This run uses the ASAP7 PDK with modified .lib files. The gates' delay, capacitance and power values were changed, so the results differ from those of the original ASAP7. The other PDK files (.lef, .gds, wire RC) are unchanged.

--- src/rtl/pipeline_hazard_ctrl.sv ---
// pipeline_hazard_ctrl: stall/flush/forward sequencer for the 5-stage core.
// Handles the boot hold-off, load-use bubbles, data-memory waits, redirects and
// operand forwarding. Hazard outputs are zero-latency; perf counters are registered.
module pipeline_hazard_ctrl #(
   parameter int unsigned BOOT_HOLD = 4,
   parameter int unsigned CNT_W     = 32
) (
   input  logic             clk,
   input  logic             rstn,
   input  logic [4:0]       fetch_rs1,
   input  logic [4:0]       fetch_rs2,
   input  logic [4:0]       decode_rs1,
   input  logic [4:0]       decode_rs2,
   input  logic [4:0]       decode_rd,
   input  logic [1:0]       decode_result_src,
   input  logic [4:0]       mem_rd,
   input  logic             mem_wr_en,
   input  logic [4:0]       wb_rd,
   input  logic             wb_wr_en,
   input  logic             ex_pc_src,
   input  logic             dmem_req,
   input  logic             dmem_ack,
   output logic             stall_fetch,
   output logic             stall_decode,
   output logic             flush_decode,
   output logic             flush_execute,
   output logic [1:0]       fwd_a,
   output logic [1:0]       fwd_b,
   output logic [CNT_W-1:0] stall_cycles,
   output logic [CNT_W-1:0] flush_count
);

   localparam int unsigned BOOT_W = 4;
   localparam logic [1:0] FWD_RF  = 2'b00;
   localparam logic [1:0] FWD_MEM = 2'b10;
   localparam logic [1:0] FWD_WB  = 2'b01;
   localparam logic [1:0] SRC_LOAD = 2'b01;

   typedef enum logic [1:0] {
      ST_BOOT       = 2'd0,
      ST_RUN        = 2'd1,
      ST_LOAD_STALL = 2'd2,
      ST_MEM_WAIT   = 2'd3
   } state_t;

   state_t            state;
   state_t            state_nxt;
   logic [BOOT_W-1:0] boot_cnt;
   logic              boot_done_c;
   logic              load_use_c;
   logic              mem_stall_c;
   logic              redirect_c;

   // Hazard conditions shared by next-state and output logic; x0 never creates a hazard.
   always_comb begin
      boot_done_c = (boot_cnt == BOOT_W'(BOOT_HOLD - 1));
      mem_stall_c = dmem_req && !dmem_ack;
      load_use_c  = (decode_result_src == SRC_LOAD) && (decode_rd != 5'd0) &&
                    ((decode_rd == fetch_rs1) || (decode_rd == fetch_rs2));
   end

   // State register with synchronous active-low reset.
   always_ff @(posedge clk) begin
      if (!rstn) state <= ST_BOOT;
      else       state <= state_nxt;
   end

   // Next-state logic; a pending memory access wins over a redirect, a redirect over load-use.
   always_comb begin
      state_nxt = state;
      case (state)
         ST_BOOT: begin
            if (boot_done_c) state_nxt = ST_RUN;
         end
         ST_RUN: begin
            if (mem_stall_c)                  state_nxt = ST_MEM_WAIT;
            else if (!ex_pc_src && load_use_c) state_nxt = ST_LOAD_STALL;
         end
         ST_LOAD_STALL: begin
            if (mem_stall_c) state_nxt = ST_MEM_WAIT;
            else             state_nxt = ST_RUN;
         end
         ST_MEM_WAIT: begin
            if (dmem_ack) state_nxt = ST_RUN;
         end
         default: state_nxt = ST_BOOT;
      endcase
   end

   // Stall/flush outputs; redirects are only accepted while the pipe is free to move.
   always_comb begin
      stall_fetch   = 1'b0;
      stall_decode  = 1'b0;
      flush_decode  = 1'b0;
      flush_execute = 1'b0;
      redirect_c    = 1'b0;
      case (state)
         ST_BOOT: begin
            stall_fetch  = 1'b1;
            stall_decode = 1'b1;
            flush_decode = 1'b1;
         end
         ST_RUN: begin
            if (mem_stall_c) begin
               stall_fetch  = 1'b1;
               stall_decode = 1'b1;
            end else if (ex_pc_src) begin
               flush_decode  = 1'b1;
               flush_execute = 1'b1;
               redirect_c    = 1'b1;
            end else if (load_use_c) begin
               stall_fetch  = 1'b1;
               stall_decode = 1'b1;
               flush_decode = 1'b1;
            end
         end
         ST_LOAD_STALL: begin
            // The bubble is already in flight; only a new memory wait can freeze the pipe.
            if (mem_stall_c) begin
               stall_fetch  = 1'b1;
               stall_decode = 1'b1;
            end else if (ex_pc_src) begin
               flush_decode  = 1'b1;
               flush_execute = 1'b1;
               redirect_c    = 1'b1;
            end
         end
         ST_MEM_WAIT: begin
            if (!dmem_ack) begin
               stall_fetch  = 1'b1;
               stall_decode = 1'b1;
            end
         end
         default: begin
            stall_fetch  = 1'b1;
            stall_decode = 1'b1;
         end
      endcase
   end

   // Operand forwarding into execute; mem stage has priority over writeback.
   always_comb begin
      fwd_a = FWD_RF;
      fwd_b = FWD_RF;
      if (state != ST_BOOT) begin
         if (mem_wr_en && (mem_rd != 5'd0) && (mem_rd == decode_rs1))
            fwd_a = FWD_MEM;
         else if (wb_wr_en && (wb_rd != 5'd0) && (wb_rd == decode_rs1))
            fwd_a = FWD_WB;
         if (mem_wr_en && (mem_rd != 5'd0) && (mem_rd == decode_rs2))
            fwd_b = FWD_MEM;
         else if (wb_wr_en && (wb_rd != 5'd0) && (wb_rd == decode_rs2))
            fwd_b = FWD_WB;
      end
   end

   // Boot hold-off counter; cleared by reset so every reset repeats the full hold.
   always_ff @(posedge clk) begin
      if (!rstn)
         boot_cnt <= '0;
      else if ((state == ST_BOOT) && !boot_done_c)
         boot_cnt <= boot_cnt + BOOT_W'(1);
   end

   // Perf counters; frozen in BOOT, wrap silently.
   always_ff @(posedge clk) begin
      if (!rstn) begin
         stall_cycles <= '0;
         flush_count  <= '0;
      end else begin
         if ((state != ST_BOOT) && stall_fetch)
            stall_cycles <= stall_cycles + CNT_W'(1);
         if (redirect_c)
            flush_count <= flush_count + CNT_W'(1);
      end
   end

endmodule

--- config.mk ---
export PLATFORM = asap7
export DESIGN_NAME = pipeline_hazard_ctrl
export DESIGN_NICKNAME = d
export VERILOG_FILES = /design/src/rtl/pipeline_hazard_ctrl.sv
export SDC_FILE = /design/constraint.sdc
export NUM_CORES = 1
export LEC_CHECK = 0
export BUFFER_PORTS_ARGS = -buffer_cell BUFx2_ASAP7_75t_R
export CORE_ASPECT_RATIO = 1.75
export CORE_MARGIN = 1
export CORE_UTILIZATION = 50
export CORNER = WC
export CTS_BUF_LIST = BUFx16f_ASAP7_75t_R
export CTS_CLUSTER_DIAMETER = 5
export DETAILED_ROUTE_END_ITERATION = 10
export HOLD_SLACK_MARGIN = 6.0
export PLACE_DENSITY = 0.85
export RECOVER_POWER = 50
export SLEW_MARGIN = 5
export SYNTH_ARGS = -nofsm -noshare
export SYNTH_HDL_FRONTEND = slang
export SYNTH_SLANG_ARGS = --single-unit
export WC_NLDM_LIB_FILES = /design/modified/asap7sc7p5t_AO_RVT_SS_nldm_211120.lib /design/modified/asap7sc7p5t_INVBUF_RVT_SS_nldm_220122.lib /design/modified/asap7sc7p5t_OA_RVT_SS_nldm_211120.lib /design/modified/asap7sc7p5t_SIMPLE_RVT_SS_nldm_211120.lib /design/modified/asap7sc7p5t_SEQ_RVT_SS_nldm_220123.lib
--- constraint.sdc ---
# times in ps, capacitances in fF
create_clock -name clk -period 710 [get_ports clk]
set_clock_uncertainty 15 [all_clocks]
set_input_delay 35.5 -clock clk [delete_from_list [all_inputs] [get_ports clk]]
set_output_delay 35.5 -clock clk [all_outputs]
set_load 1 [all_outputs]
--- asap7_excerpts/config.mk ---
# From asap7/config.mk (excerpt)
# The design's config.mk overrides what is set with ?=.
export DONT_USE_CELLS          = *x1p*_ASAP7* *xp*_ASAP7*
export DONT_USE_CELLS          += SDF* ICG*
export MIN_ROUTING_LAYER       ?= M2
export MIN_CLK_ROUTING_LAYER   ?= M4
export MAX_ROUTING_LAYER       ?= M7
--- asap7_excerpts/tech.lef ---
# From asap7/lef/asap7_tech_1x_201209.lef (excerpt)
LAYER M2
  TYPE ROUTING ;
  DIRECTION HORIZONTAL ;
  WIDTH 0.018 ;
  PITCH 0.045 0.036 ;
END M2
LAYER M3
  TYPE ROUTING ;
  DIRECTION VERTICAL ;
  PITCH 0.036 ;
  WIDTH 0.018 ;
END M3
LAYER M4
  TYPE ROUTING ;
  DIRECTION HORIZONTAL ;
  PITCH 0.048 ;
  WIDTH 0.024 ;
END M4
LAYER M5
  TYPE ROUTING ;
  DIRECTION VERTICAL ;
  PITCH 0.048 ;
  WIDTH 0.024 ;
END M5
LAYER M6
  TYPE ROUTING ;
  DIRECTION HORIZONTAL ;
  PITCH 0.064 ;
  WIDTH 0.032 ;
END M6
LAYER M7
  TYPE ROUTING ;
  DIRECTION VERTICAL ;
  PITCH 0.064 ;
  WIDTH 0.032 ;
  TYPE ROUTING ;
  DIRECTION VERTICAL ;
END M7
# From asap7/lef/asap7sc7p5t_28_R_1x_220121a.lef (excerpt)
SITE asap7sc7p5t
  CLASS CORE ;
  SIZE 0.054 BY 0.270 ;
END asap7sc7p5t
--- asap7_excerpts/setRC.tcl ---
# From asap7/setRC.tcl (excerpt)
# Resistance in kohm and capacitance in fF, per um of wire. Final timing uses extracted values instead.
set_layer_rc -layer M2 -resistance 4.62311E-02 -capacitance 1.84542E-01
set_layer_rc -layer M3 -resistance 3.63251E-02 -capacitance 1.53955E-01
set_layer_rc -layer M4 -resistance 2.03083E-02 -capacitance 1.89434E-01
set_layer_rc -layer M5 -resistance 1.93005E-02 -capacitance 1.71593E-01
set_layer_rc -layer M6 -resistance 1.18619E-02 -capacitance 1.76146E-01
set_layer_rc -layer M7 -resistance 1.25311E-02 -capacitance 1.47030E-01
set_wire_rc -signal -resistance 3.23151E-02 -capacitance 1.73323E-01
set_wire_rc -clock -resistance 5.13971E-02 -capacitance 1.44549E-01
--- asap7_excerpts/modified/cells.lib ---
/* modified .lib (not the original values) */
/* Excerpt of the modified library that the flow read. Cells: for some kinds of gate, the type with
   the most total area after synthesis of the first run. Some cells of the worst setup path after
   synthesis of the first run are included. Some of that path's arcs have their delay table, with
   only the index points near the path's slews and loads. Where several tables fit an arc's edges,
   the slowest sets its delay; tables that set no delay on this path are left out. The other tables
   are samples, cut to their first index points. All files have the units and conditions of the
   first. Other cells, attributes and tables are omitted. */
/* /design/modified/asap7sc7p5t_AO_RVT_SS_nldm_211120.lib (modified) */
library (asap7sc7p5t_AO_RVT_SS_nldm_211120) {
  delay_model : table_lookup;
  capacitive_load_unit (1,ff);
  leakage_power_unit : "1pW";
  time_unit : "1ps";
  voltage_unit : "1V";
  nom_voltage : 0.63;
  lu_table_template (delay_template_7x7_x1) {
    variable_1 : input_net_transition;
    variable_2 : total_output_net_capacitance;
  }
  cell (AO211x2_ASAP7_75t_R) {
    area : 0.23328;
    pin (Y) {
      direction : output;
      function : "(A1 * A2) + (B) + (C)";
      timing () {
        related_pin : "B";
        timing_sense : positive_unate;
        timing_type : combinational;
        when : "(A1 * !A2 * !C)";
        cell_fall (delay_template_7x7_x1) {
          index_1 ("10, 20, 40");
          index_2 ("2.88, 5.76, 11.52");
          values ( \
            "42.3927, 51.0607, 66.174", \
            "44.6761, 53.3469, 68.4621", \
            "49.0911, 57.7385, 72.9043" \
          );
        }
      }
    }
    pin (A1) {
      direction : input;
      capacitance : 1.18096;
    }
    pin (A2) {
      direction : input;
      capacitance : 1.11157;
    }
    pin (B) {
      direction : input;
      capacitance : 1.0752;
    }
    pin (C) {
      direction : input;
      capacitance : 1.13082;
    }
  }
  cell (AO21x1_ASAP7_75t_R) {
    area : 0.08748;
    leakage_power () {
      value : 845.652;
    }
    pin (Y) {
      direction : output;
      function : "(A1 * A2) + (B)";
    }
    pin (A1) {
      direction : input;
      capacitance : 0.720308;
    }
    pin (A2) {
      direction : input;
      capacitance : 0.739553;
    }
    pin (B) {
      direction : input;
      capacitance : 0.740797;
    }
  }
}
/* /design/modified/asap7sc7p5t_INVBUF_RVT_SS_nldm_220122.lib (modified) */
library (asap7sc7p5t_INVBUF_RVT_SS_nldm_211120) {
  lu_table_template (delay_template_7x7_x1) {
    variable_1 : input_net_transition;
    variable_2 : total_output_net_capacitance;
  }
  power_lut_template (power_template_7x7_x1) {
    variable_1 : input_transition_time;
    variable_2 : total_output_net_capacitance;
  }
  cell (BUFx2_ASAP7_75t_R) {
    area : 0.0729;
    leakage_power () {
      value : 1112.68;
    }
    pin (Y) {
      direction : output;
      function : "A";
    }
    pin (A) {
      direction : input;
      capacitance : 0.48624;
    }
  }
  cell (BUFx3_ASAP7_75t_R) {
    area : 0.08748;
    pin (Y) {
      direction : output;
      function : "A";
      timing () {
        related_pin : "A";
        timing_sense : positive_unate;
        timing_type : combinational;
        cell_rise (delay_template_7x7_x1) {
          index_1 ("20, 40");
          index_2 ("2.88, 5.76, 11.52");
          values ( \
            "32.421, 39.4505, 52.7315", \
            "39.5069, 46.5048, 59.7764" \
          );
        }
      }
    }
    pin (A) {
      direction : input;
      capacitance : 0.564199;
    }
  }
  cell (INVx1_ASAP7_75t_R) {
    area : 0.04374;
    leakage_power () {
      value : 381.865;
    }
    pin (Y) {
      direction : output;
      function : "!A";
      internal_power () {
        related_pin : "A";
        rise_power (power_template_7x7_x1) {
          index_1 ("5, 10, 20");
          index_2 ("0.72, 1.44, 2.88");
          values ( \
            "0.101631, 0.1032, 0.104315", \
            "0.0987259, 0.100962, 0.102277", \
            "0.0953969, 0.096943, 0.0985906" \
          );
        }
      }
    }
    pin (A) {
      direction : input;
      capacitance : 0.561403;
    }
  }
  cell (INVx5_ASAP7_75t_R) {
    area : 0.10206;
    pin (Y) {
      direction : output;
      function : "!A";
      timing () {
        related_pin : "A";
        timing_sense : negative_unate;
        timing_type : combinational;
        cell_rise (delay_template_7x7_x1) {
          index_1 ("10, 20, 40, 80");
          index_2 ("2.88, 5.76");
          values ( \
            "13.5229, 18.5377", \
            "17.6309, 23.2208", \
            "23.3193, 31.1548", \
            "30.483, 41.2742" \
          );
        }
      }
    }
    pin (A) {
      direction : input;
      capacitance : 2.61686;
    }
  }
}
/* /design/modified/asap7sc7p5t_OA_RVT_SS_nldm_211120.lib (modified) */
library (asap7sc7p5t_OA_RVT_SS_nldm_211120) {
  lu_table_template (delay_template_7x7_x1) {
    variable_1 : input_net_transition;
    variable_2 : total_output_net_capacitance;
  }
  cell (OA211x2_ASAP7_75t_R) {
    area : 0.11664;
    leakage_power () {
      value : 785.652;
    }
    pin (Y) {
      direction : output;
      function : "(A1 * B * C) + (A2 * B * C)";
    }
    pin (A1) {
      direction : input;
      capacitance : 0.606374;
    }
    pin (A2) {
      direction : input;
      capacitance : 0.64508;
    }
    pin (B) {
      direction : input;
      capacitance : 0.489022;
    }
    pin (C) {
      direction : input;
      capacitance : 0.502709;
    }
  }
  cell (OA21x2_ASAP7_75t_R) {
    area : 0.10206;
    pin (Y) {
      direction : output;
      function : "(A1 * B) + (A2 * B)";
      timing () {
        related_pin : "A2";
        timing_sense : positive_unate;
        timing_type : combinational;
        cell_rise (delay_template_7x7_x1) {
          index_1 ("40, 80, 160");
          index_2 ("1.44, 2.88, 5.76");
          values ( \
            "47.6708, 54.3644, 66.1468", \
            "59.0973, 65.9107, 77.9443", \
            "74.9229, 81.8344, 94.2124" \
          );
        }
      }
    }
    pin (A1) {
      direction : input;
      capacitance : 0.687427;
    }
    pin (A2) {
      direction : input;
      capacitance : 0.727518;
    }
    pin (B) {
      direction : input;
      capacitance : 0.712355;
    }
  }
}
/* /design/modified/asap7sc7p5t_SIMPLE_RVT_SS_nldm_211120.lib (modified) */
library (asap7sc7p5t_SIMPLE_RVT_SS_nldm_211120) {
  lu_table_template (delay_template_7x7_x1) {
    variable_1 : input_net_transition;
    variable_2 : total_output_net_capacitance;
  }
  power_lut_template (power_template_7x7_x1) {
    variable_1 : input_transition_time;
    variable_2 : total_output_net_capacitance;
  }
  cell (AND3x1_ASAP7_75t_R) {
    area : 0.08748;
    leakage_power () {
      value : 1161.01;
    }
    pin (Y) {
      direction : output;
      function : "(A * B * C)";
      timing () {
        related_pin : "A";
        timing_sense : positive_unate;
        timing_type : combinational;
        cell_rise (delay_template_7x7_x1) {
          index_1 ("20, 40, 80");
          index_2 ("0.72, 1.44, 2.88");
          values ( \
            "64.0372, 74.3681, 92.3828", \
            "74.3514, 84.6497, 102.65", \
            "90.2072, 100.787, 119.304" \
          );
        }
      }
    }
    pin (A) {
      direction : input;
      capacitance : 0.548668;
    }
    pin (B) {
      direction : input;
      capacitance : 0.511133;
    }
    pin (C) {
      direction : input;
      capacitance : 0.510343;
    }
  }
  cell (NAND2x1_ASAP7_75t_R) {
    area : 0.08748;
    leakage_power () {
      value : 530.348;
    }
    pin (Y) {
      direction : output;
      function : "(!A) + (!B)";
      timing () {
        related_pin : "A";
        timing_sense : negative_unate;
        timing_type : combinational;
        cell_rise (delay_template_7x7_x1) {
          index_1 ("5, 10");
          index_2 ("0.72, 1.44");
          values ( \
            "21.1347, 27.8362", \
            "23.4562, 30.2152" \
          );
        }
      }
    }
    pin (A) {
      direction : input;
      capacitance : 1.25786;
    }
    pin (B) {
      direction : input;
      capacitance : 1.25724;
    }
  }
  cell (NOR2x1_ASAP7_75t_R) {
    area : 0.08748;
    leakage_power () {
      value : 581.588;
    }
    pin (Y) {
      direction : output;
      function : "(!A * !B)";
      timing () {
        related_pin : "A";
        timing_sense : negative_unate;
        timing_type : combinational;
        cell_rise (delay_template_7x7_x1) {
          index_1 ("5, 10");
          index_2 ("0.72, 1.44");
          values ( \
            "18.1281, 24.1732", \
            "20.2498, 26.3398" \
          );
        }
      }
    }
    pin (A) {
      direction : input;
      capacitance : 0.855587;
    }
    pin (B) {
      direction : input;
      capacitance : 0.869645;
    }
  }
  cell (OR3x1_ASAP7_75t_R) {
    area : 0.08748;
    leakage_power () {
      value : 588.853;
    }
    pin (Y) {
      direction : output;
      function : "(A) + (B) + (C)";
      timing () {
        related_pin : "A";
        timing_sense : positive_unate;
        timing_type : combinational;
        cell_rise (delay_template_7x7_x1) {
          index_1 ("5, 10");
          index_2 ("0.72, 1.44, 2.88");
          values ( \
            "17.9032, 22.4388, 31.1298", \
            "19.5263, 24.0841, 32.8161" \
          );
        }
      }
    }
    pin (A) {
      direction : input;
      capacitance : 0.532704;
    }
    pin (B) {
      direction : input;
      capacitance : 0.495576;
    }
    pin (C) {
      direction : input;
      capacitance : 0.496081;
    }
  }
  cell (XNOR2x1_ASAP7_75t_R) {
    area : 0.17496;
    pin (Y) {
      direction : output;
      function : "(A * B) + (!A * !B)";
      timing () {
        related_pin : "B";
        timing_sense : positive_unate;
        timing_type : combinational;
        when : "A";
        cell_fall (delay_template_7x7_x1) {
          index_1 ("5, 10, 20, 40");
          index_2 ("0.72, 1.44");
          values ( \
            "28.9324, 33.1791", \
            "30.9482, 35.1929", \
            "35.0401, 39.2893", \
            "42.5737, 46.7834" \
          );
        }
      }
    }
    pin (A) {
      direction : input;
      capacitance : 1.51848;
    }
    pin (B) {
      direction : input;
      capacitance : 1.52809;
    }
  }
  cell (XNOR2x2_ASAP7_75t_R) {
    area : 0.16038;
    leakage_power () {
      value : 1246.38;
    }
    pin (Y) {
      direction : output;
      function : "(A * B) + (!A * !B)";
      internal_power () {
        related_pin : "B";
        when : "!A";
        rise_power (power_template_7x7_x1) {
          index_1 ("5, 10, 20");
          index_2 ("1.44, 2.88, 5.76");
          values ( \
            "0.280861, 0.284868, 0.288747", \
            "0.278291, 0.282214, 0.286108", \
            "0.275756, 0.279701, 0.283615" \
          );
        }
      }
    }
    pin (A) {
      direction : input;
      capacitance : 0.983388;
    }
    pin (B) {
      direction : input;
      capacitance : 0.936082;
    }
  }
}
/* /design/modified/asap7sc7p5t_SEQ_RVT_SS_nldm_220123.lib (modified) */
library (asap7sc7p5t_SEQ_RVT_SS_nldm_220123) {
  lu_table_template (delay_template_7x7) {
    variable_1 : input_net_transition;
    variable_2 : total_output_net_capacitance;
  }
  power_lut_template (passive_power_template_7x1) {
    variable_1 : input_transition_time;
  }
  cell (DFFHQNx1_ASAP7_75t_R) {
    area : 0.2916;
    leakage_power () {
      value : 1920.43;
    }
    pin (QN) {
      direction : output;
      function : "IQN";
      timing () {
        related_pin : "CLK";
        timing_sense : non_unate;
        timing_type : rising_edge;
        cell_fall (delay_template_7x7) {
          index_1 ("5, 10, 20");
          index_2 ("1.44, 2.88");
          values ( \
            "136.735, 159.883", \
            "139.936, 163.107", \
            "146.342, 169.496" \
          );
        }
      }
    }
    pin (CLK) {
      direction : input;
      capacitance : 0.594029;
      internal_power () {
        when : "(!D * !QN)";
        fall_power (passive_power_template_7x1) {
          index_1 ("5, 10");
          values ( \
            "0.338476, 0.336899" \
          );
        }
      }
    }
    pin (D) {
      direction : input;
      capacitance : 0.697886;
    }
    ff (IQN,IQNN) {
      clocked_on : "CLK";
      next_state : "!D";
    }
  }
}
# results with the modified .lib
Use of the excerpt's cells after synthesis of the first run
instances and area
  cell                           count  area (µm²)
  DFFHQNx1                       70     20.412
  XNOR2x2                        43     6.896
  INVx1                          77     3.368
  OA211x2                        24     2.799
  AND3x1                         31     2.712
  OR3x1                          26     2.274
  OA21x2                         19     1.939
  AO21x1                         18     1.575
  BUFx2                          18     1.312
  NOR2x1                         15     1.312
  NAND2x1                        12     1.050
  AO211x2                        1      0.233
  XNOR2x1                        1      0.175
  INVx5                          1      0.102
  BUFx3                          1      0.087
  types not in the excerpt (17)  127    14.011
  total                          484    60.259

Slew, load and delay along the worst setup path after synthesis of the first run
Ideal clock, no wire load.

launch
  kind = flip-flop to flip-flop
  clock arrival at the launching flip-flop = 0.0 ps

arcs
  cell      timing arc  edge in and out  slew at the input (ps)  load (fF)  cell delay (ps)  arrival at the output (ps)
  DFFHQNx1  CLK->QN     rise->fall       0.0                     2.09       143.9            143.9
  BUFx12f   A->Y        fall->fall       82.8                    8.36       50.4             194.4
  XNOR2x1   B->Y        fall->fall       19.2                    1.08       36.8             231.2
  AO211x2   B->Y        fall->fall       23.6                    3.85       48.4             279.6
  INVx5     A->Y        fall->rise       28.6                    2.97       20.3             299.9
  AND4x2    D->Y        rise->rise       22.7                    3.88       118.6            418.4
  AND3x1    A->Y        rise->rise       77.5                    0.56       86.9             505.3
  BUFx3     A->Y        rise->rise       34.9                    5.07       43.0             548.4
  BUFx12f   A->Y        rise->rise       32.1                    10.40      35.2             583.6
  AND3x1    C->Y        rise->rise       21.1                    0.73       66.4             650.0
  OA21x2    A2->Y       rise->rise       41.5                    0.70       44.6             694.6

at the end point
  arrival = 694.6 ps
  required time = 642.9 ps
  path slack = -51.7 ps

# results with the modified .lib
==> flow_summary.json, run 1 <==
{
  "drcViolationCount": 0,
  "synth_cell_types": 32,
  "critPathLaunchType": "flip-flop",
  "clockRootBuffer": "BUFx16f",
  "p_leak_nw": 611,
  "die_w_um": 10.3,
  "report.final.hold_viol_count": 0,
  "path_cells": "XNOR2x1 -> AO211x2 -> INVx5 -> AND4x2 -> AND3x1 -> BUFx6f -> AND3x1 -> OA21x2",
  "cp.required_ps": 728,
  "min_period_ps": 707,
  "rsz0062_at_grt": "yes",
  "gr-total-overflow": 0,
  "worst-setup-path-type": "flip-flop to flip-flop",
  "drv_cap": 0,
  "yosysWarnings": 1,
  "regToRegSetupSlack_ps": 3,
  "grt_max_degree": 57,
  "grt.total_usage_pct": 9.39,
  "worstSetupEndpointType": "flip-flop",
  "rows": 53,
  "synthCells": 484,
  "synth_ff_type": "DFFHQNx1",
  "synth_top_area_share_pct": 33.9,
  "clkTransAtPathRegs_ps": 18,
  "synth_fp_nets": 528,
  "slowest_delay_ps": 158,
  "start_util_pct": 51.0,
  "drtAntennaViolNets": 0,
  "syn_area_per_cell_um2": 0.125,
  "yosysSeqAreaShare_pct": 33.9,
  "tightest_slew_ps": 222,
  "synthArstFlopShare_pct": 0,
  "num-fill-cells": 634,
  "hpwlAfterDp_mm": 1.03,
  "yosys-top-cells-area": "DFFHQNx1 34%, XNOR2x2 11%, INVx1 5.6%",
  "path_buf_inv": 2,
  "whs_ps": 35.0,
  "clock-sinks": 70,
  "num-nets-final": 675,
  "place_congestion": 0.565,
  "fin_ws_ps": 2.61,
  "fp.dieArea_um2": 170,
  "cp_top_family": "simple AND/OR/NAND/NOR gates",
  "arrival_ps": 725,
  "diodes": 0,
  "grt_pass1_vias": 4953,
  "worstSkewPairLatency_ps": 70,
  "cp_common_cell": "AND3x1",
  "design_area_um2": 77.3,
  "post-route-util_pct": 65.4,
  "vias": 4741,
  "period_share_pct": 99.6,
  "area_growth_pct": 28.2,
  "synth.ff_latch_count": 70,
  "yosysMostFrequentCell": "INVx1",
  "cts_tree": "done",
  "ctsLongestPathBuffers": 2,
  "dr.pass1.iters": 4,
  "core_um2": 118,
  "cts_buffers": 9,
  "placed_area_um2": 72.7,
  "viasPerCell": 6.39,
  "slew_headroom_pct": 30.6,
  "yosys.area.top_type": "DFFHQNx1",
  "wirelength_mm": 1.29,
  "netlist_area_um2": 60.3,
  "drive_gt1_share_pct": 47.6,
  "ir_drop_v": 0.00193,
  "placed_cells": 715,
  "synth_common_cells": "77 x INVx1, 70 x DFFHQNx1, 43 x XNOR2x2",
  "dp_worst_setup_slack_ps": -7.41,
  "finalNonFillerCells": 742,
  "crit_slowest_cell": "DFFHQNx1",
  "io_buffers": 115,
  "p_per_area_nw_per_um2": 2730,
  "htree_levels": 3,
  "design.portCount": 116,
  "outcome": "finished, final reports clean",
  "critPathMaxFanout": 13,
  "first_iter_violations": 100,
  "slew_viol_final": 0,
  "holdCritPathClass": "primary input to flip-flop",
  "grt_pass1_wl_mm": 2.10,
  "wl_per_cell_um": 1.73,
  "die_h_um": 16.5,
  "setup-violations-final": 0,
  "fmax_mhz": 1410
}
state kept, by name (all words and copies together) (netlist names):
register	count
state	2
stall_cycles	32
flush_count	32
boot_cnt	4
repair_timing:
item	CTS	global route
pin swaps	1	3
gates resized for setup	0	1
endpoints found under the setup margin	1	10
hold buffers	1	0
setup buffers	6	4
endpoints found under the hold margin	1	0
final timing paths:
kind                                        from               end  depth (start not counted)
worst max-delay path                    state[1]   flush_count[27]                          8
worst min-delay path                        rstn   flush_count[18]                          3
worst max register to register          state[1]   flush_count[27]                          8
worst min register to register  stall_cycles[30]  stall_cycles[30]                          2
area by class of cell:
type	count	area [um2]	share of cell area, %
multi-input cells	311	34.3	44.4
flip-flops and latches	70	20.4	26.4
repair buffers	158	12.1	15.6
inverters	81	3.66	4.74
well taps	106	3.09	4.00
clock buffers	9	2.89	3.74
clock inverters	7	0.846	1.09
cells by family (layout without fill, tap and decap cells):
logic type      Yosys count  after routing  synth area share [%]
xor+xnor                 44             44                  11.7
compound gates          102            102                  19.0
simple gates            165            165                  25.9
flops                    70             70                  33.9
buf+inv                 103            255                  9.48
cells in the final DEF, fill, tap and decap left out, types with 18 or more instances in the layout:
cell	Yosys	routed
DFFHQNx1	70	70
BUFx2	18	132
OA21x2	19	19
OR3x1	26	26
BUFx3	1	23
OAI21x1	23	23
AND2x2	18	18
AND3x1	31	31
INVx1	77	77
XNOR2x2	43	43
AO21x1	18	18
OA211x2	24	24
OR4x1	21	21
tightest hold or removal path, cell delays in order:
cell and delay [ps]:
BUFx2 24, BUFx2 39, AND3x1 50
through the flow:
| stage | setup TNS (ps) | power [mW] |
|---|---|---|
| after global placement | 0 | 0.0934 |
| after detailed placement | -30.4 | 0.0938 |
| after CTS | 0 | 0.212 |
| final | 0 | 0.211 |
| after global routing | -35.0 | 0.216 |
| after floorplan | -198 | 0.0872 |
per-layer routing:
metal | routed length, um | vias up | track usage (%)
M4 | 108 | 64 | 3.62
M6 | 0 | 0 | 0
M1 | - | 1948 | -
M7 | 0 | - | 0
M2 | 394 | 2493 | 15.2
M5 | 74 | 0 | 4.06
M3 | 708 | 236 | 22.5
where the power goes:
group / switching (mW) / internal [mW]
sequential: 0.000959 / 0.0702
clock: 0.0492 / 0.0698
combinational: 0.00993 / 0.0104
total: 0.0601 / 0.150
Power figures use the tool's default switching activity.
==> run 2, diff against run 1 <==
Settings changed: PLACE_DENSITY 0.85 to unset, PLACE_DENSITY_LB_ADDON set to 0.1, SLEW_MARGIN 5 to unset.
# results with the modified .lib
==> run 2 against run 1 <==
Non-clock buffer count down 3. Worst setup slack better by 11 ps. Total power about the same. Die area unchanged. First-iteration DRC count up 3.0%. Sequential share of layout area up 0.14 points. Fmax up 1.5%. Worst hold slack better by 0.84 ps. Cell count down 0.40%. Critical path depth up 1. Critical path type unchanged. Critical endpoint is now flush_count[29]. Largest power group unchanged. Highest routed layer unchanged.
==> flow_summary.json, run 2 (synthesis results as in run 1) <==
{
  "largest_registers": "flush_count x32, stall_cycles x32, boot_cnt x4",
  "worstSetupEndpointType": "flip-flop",
  "die_w_um": 10.3,
  "drcViolationCount": 0,
  "fp.dieArea_um2": 170,
  "fin_setup_tns_ps": 0,
  "gr-total-overflow": 0,
  "critPathMaxFanout": 7,
  "cp.required_ps": 729,
  "htree_levels": 3,
  "arrival_ps": 715,
  "seqPwrFrac_pct": 33.7,
  "route.m3.wl_um": 684,
  "wl_per_cell_um": 1.70,
  "drv_cap": 0,
  "wl_m2_um": 398,
  "pwr-share-comb_pct": 9.7,
  "hpwlAfterDp_mm": 1.01,
  "slew_viol_final": 0,
  "cts_setup_buffers": 0,
  "setup-violations-final": 0,
  "period_share_pct": 98.1,
  "sw_frac_of_total_pct": 28.6,
  "num-fill-cells": 696,
  "diodes": 0,
  "place_congestion": 0.557,
  "placed_cells": 722,
  "io_buffers": 115,
  "dr.pass1.iters": 3,
  "die_h_um": 16.5,
  "p_int_mw": 0.150,
  "slew_headroom_pct": 42.9,
  "placed_area_um2": 73.2,
  "min_period_ps": 697,
  "rows": 53,
  "area_growth_pct": 27.6,
  "drive_gt1_share_pct": 47.4,
  "cts_buffers": 9,
  "whs_ps": 35.9,
  "final_common_cell": "BUFx2",
  "wl_m4_um": 104,
  "grt_pass1_vias": 4831,
  "cts_tree": "done",
  "drtAntennaViolNets": 0,
  "first_iter_violations": 103,
  "core_um2": 118,
  "worstSkewPairLatency_ps": 71,
  "ir_drop_v": 0.00144,
  "critPathLaunchType": "flip-flop",
  "clockRootBuffer": "BUFx16f",
  "rsz0062_at_grt": "yes",
  "ctsLongestPathBuffers": 2,
  "clock-sinks": 70,
  "p_leak_nw": 604,
  "design.portCount": 116,
  "start_util_pct": 51.0,
  "final_cell_mix": "134 x BUFx2, 77 x INVx1, 70 x DFFHQNx1",
  "outcome": "finished, final reports clean",
  "vias": 4667,
  "num-nets-final": 672,
  "wirelength_mm": 1.26,
  "clkTransAtPathRegs_ps": 19,
  "tightest_slew_ps": 183,
  "p_per_area_nw_per_um2": 2750,
  "grt.total_usage_pct": 9.31,
  "holdCritPathClass": "primary input to flip-flop",
  "report.final.hold_viol_count": 0,
  "clkPwrFrac_pct": 56.6,
  "holdBufCountCts": 0,
  "grt_max_degree": 45,
  "switchingPower_mw": 0.0605,
  "viasPerCell": 6.32,
  "fmax_mhz": 1440,
  "finalNonFillerCells": 739,
  "worst-setup-path-type": "flip-flop to flip-flop",
  "finalPower_mw": 0.211,
  "design_area_um2": 76.9,
  "grt_pass1_wl_mm": 2.06
}
-- run 2: worst paths after layout --
path | startpoint | end | slack [ps] | cells past startpoint
min reg2reg | flush_count[22] | flush_count[22] | 153 | 2
max | state[1] | flush_count[29] | 13 | 9
max reg2reg | state[1] | flush_count[29] | 13 | 9
min | rstn | flush_count[9] | 36 | 2
-- run 2: routing by layer --
layer	share of wire (%)	vias to the layer above	track usage (%)
M5	5.5	0	3.67
M7	0	-	0
M4	8.3	68	3.80
M3	54	226	21.7
M1	-	1941	-
M6	0	0	0
M2	32	2432	15.9
-- run 2: through the flow --
step | setup WS [ps] | utilization [%]
floorplan | -37.7 | -
global placement | -0.914 | 61.9
detailed placement | -3.09 | 61.9
CTS | 9.00 | 65.2
global route | -7.01 | 65.0
finish | 13.2 | 65.0
-- run 2: final cells by class --
type / instances / area [um2] / area share, %
flip-flops and latches: 70 / 20.4 / 26.6
clock inverters: 7 / 0.846 / 1.10
inverters: 81 / 3.66 / 4.76
repair buffers: 155 / 11.7 / 15.3
clock buffers: 9 / 2.89 / 3.76
multi-input cells: 311 / 34.2 / 44.6
well taps: 106 / 3.09 / 4.02
-- run 2: power groups by stage --
stage,clock (mW),combinational (mW),sequential (mW)
global placement,0,0.0203,0.0732
floorplan,0,0.0144,0.0728
detailed placement,0,0.0206,0.0732
finish,0.120,0.0205,0.0712
CTS,0.121,0.0206,0.0713
global route,0.124,0.0214,0.0712
-- run 2: timing repair --
item,in CTS,in global routing
resized for setup,3,0
setup endpoints to repair,2,2
endpoints found under the hold margin,0,0
gates cloned,1,0
-- run 2: worst max-delay path, cell delays in order, from the launching register on --
cell	delay, ps
DFFHQNx1	156
XNOR2x1	57
AO211x2	50
INVx5	17
AND4x2	98
BUFx3	40
AND3x4	74
BUFx6f	36
AND3x1	69
OA21x2	47
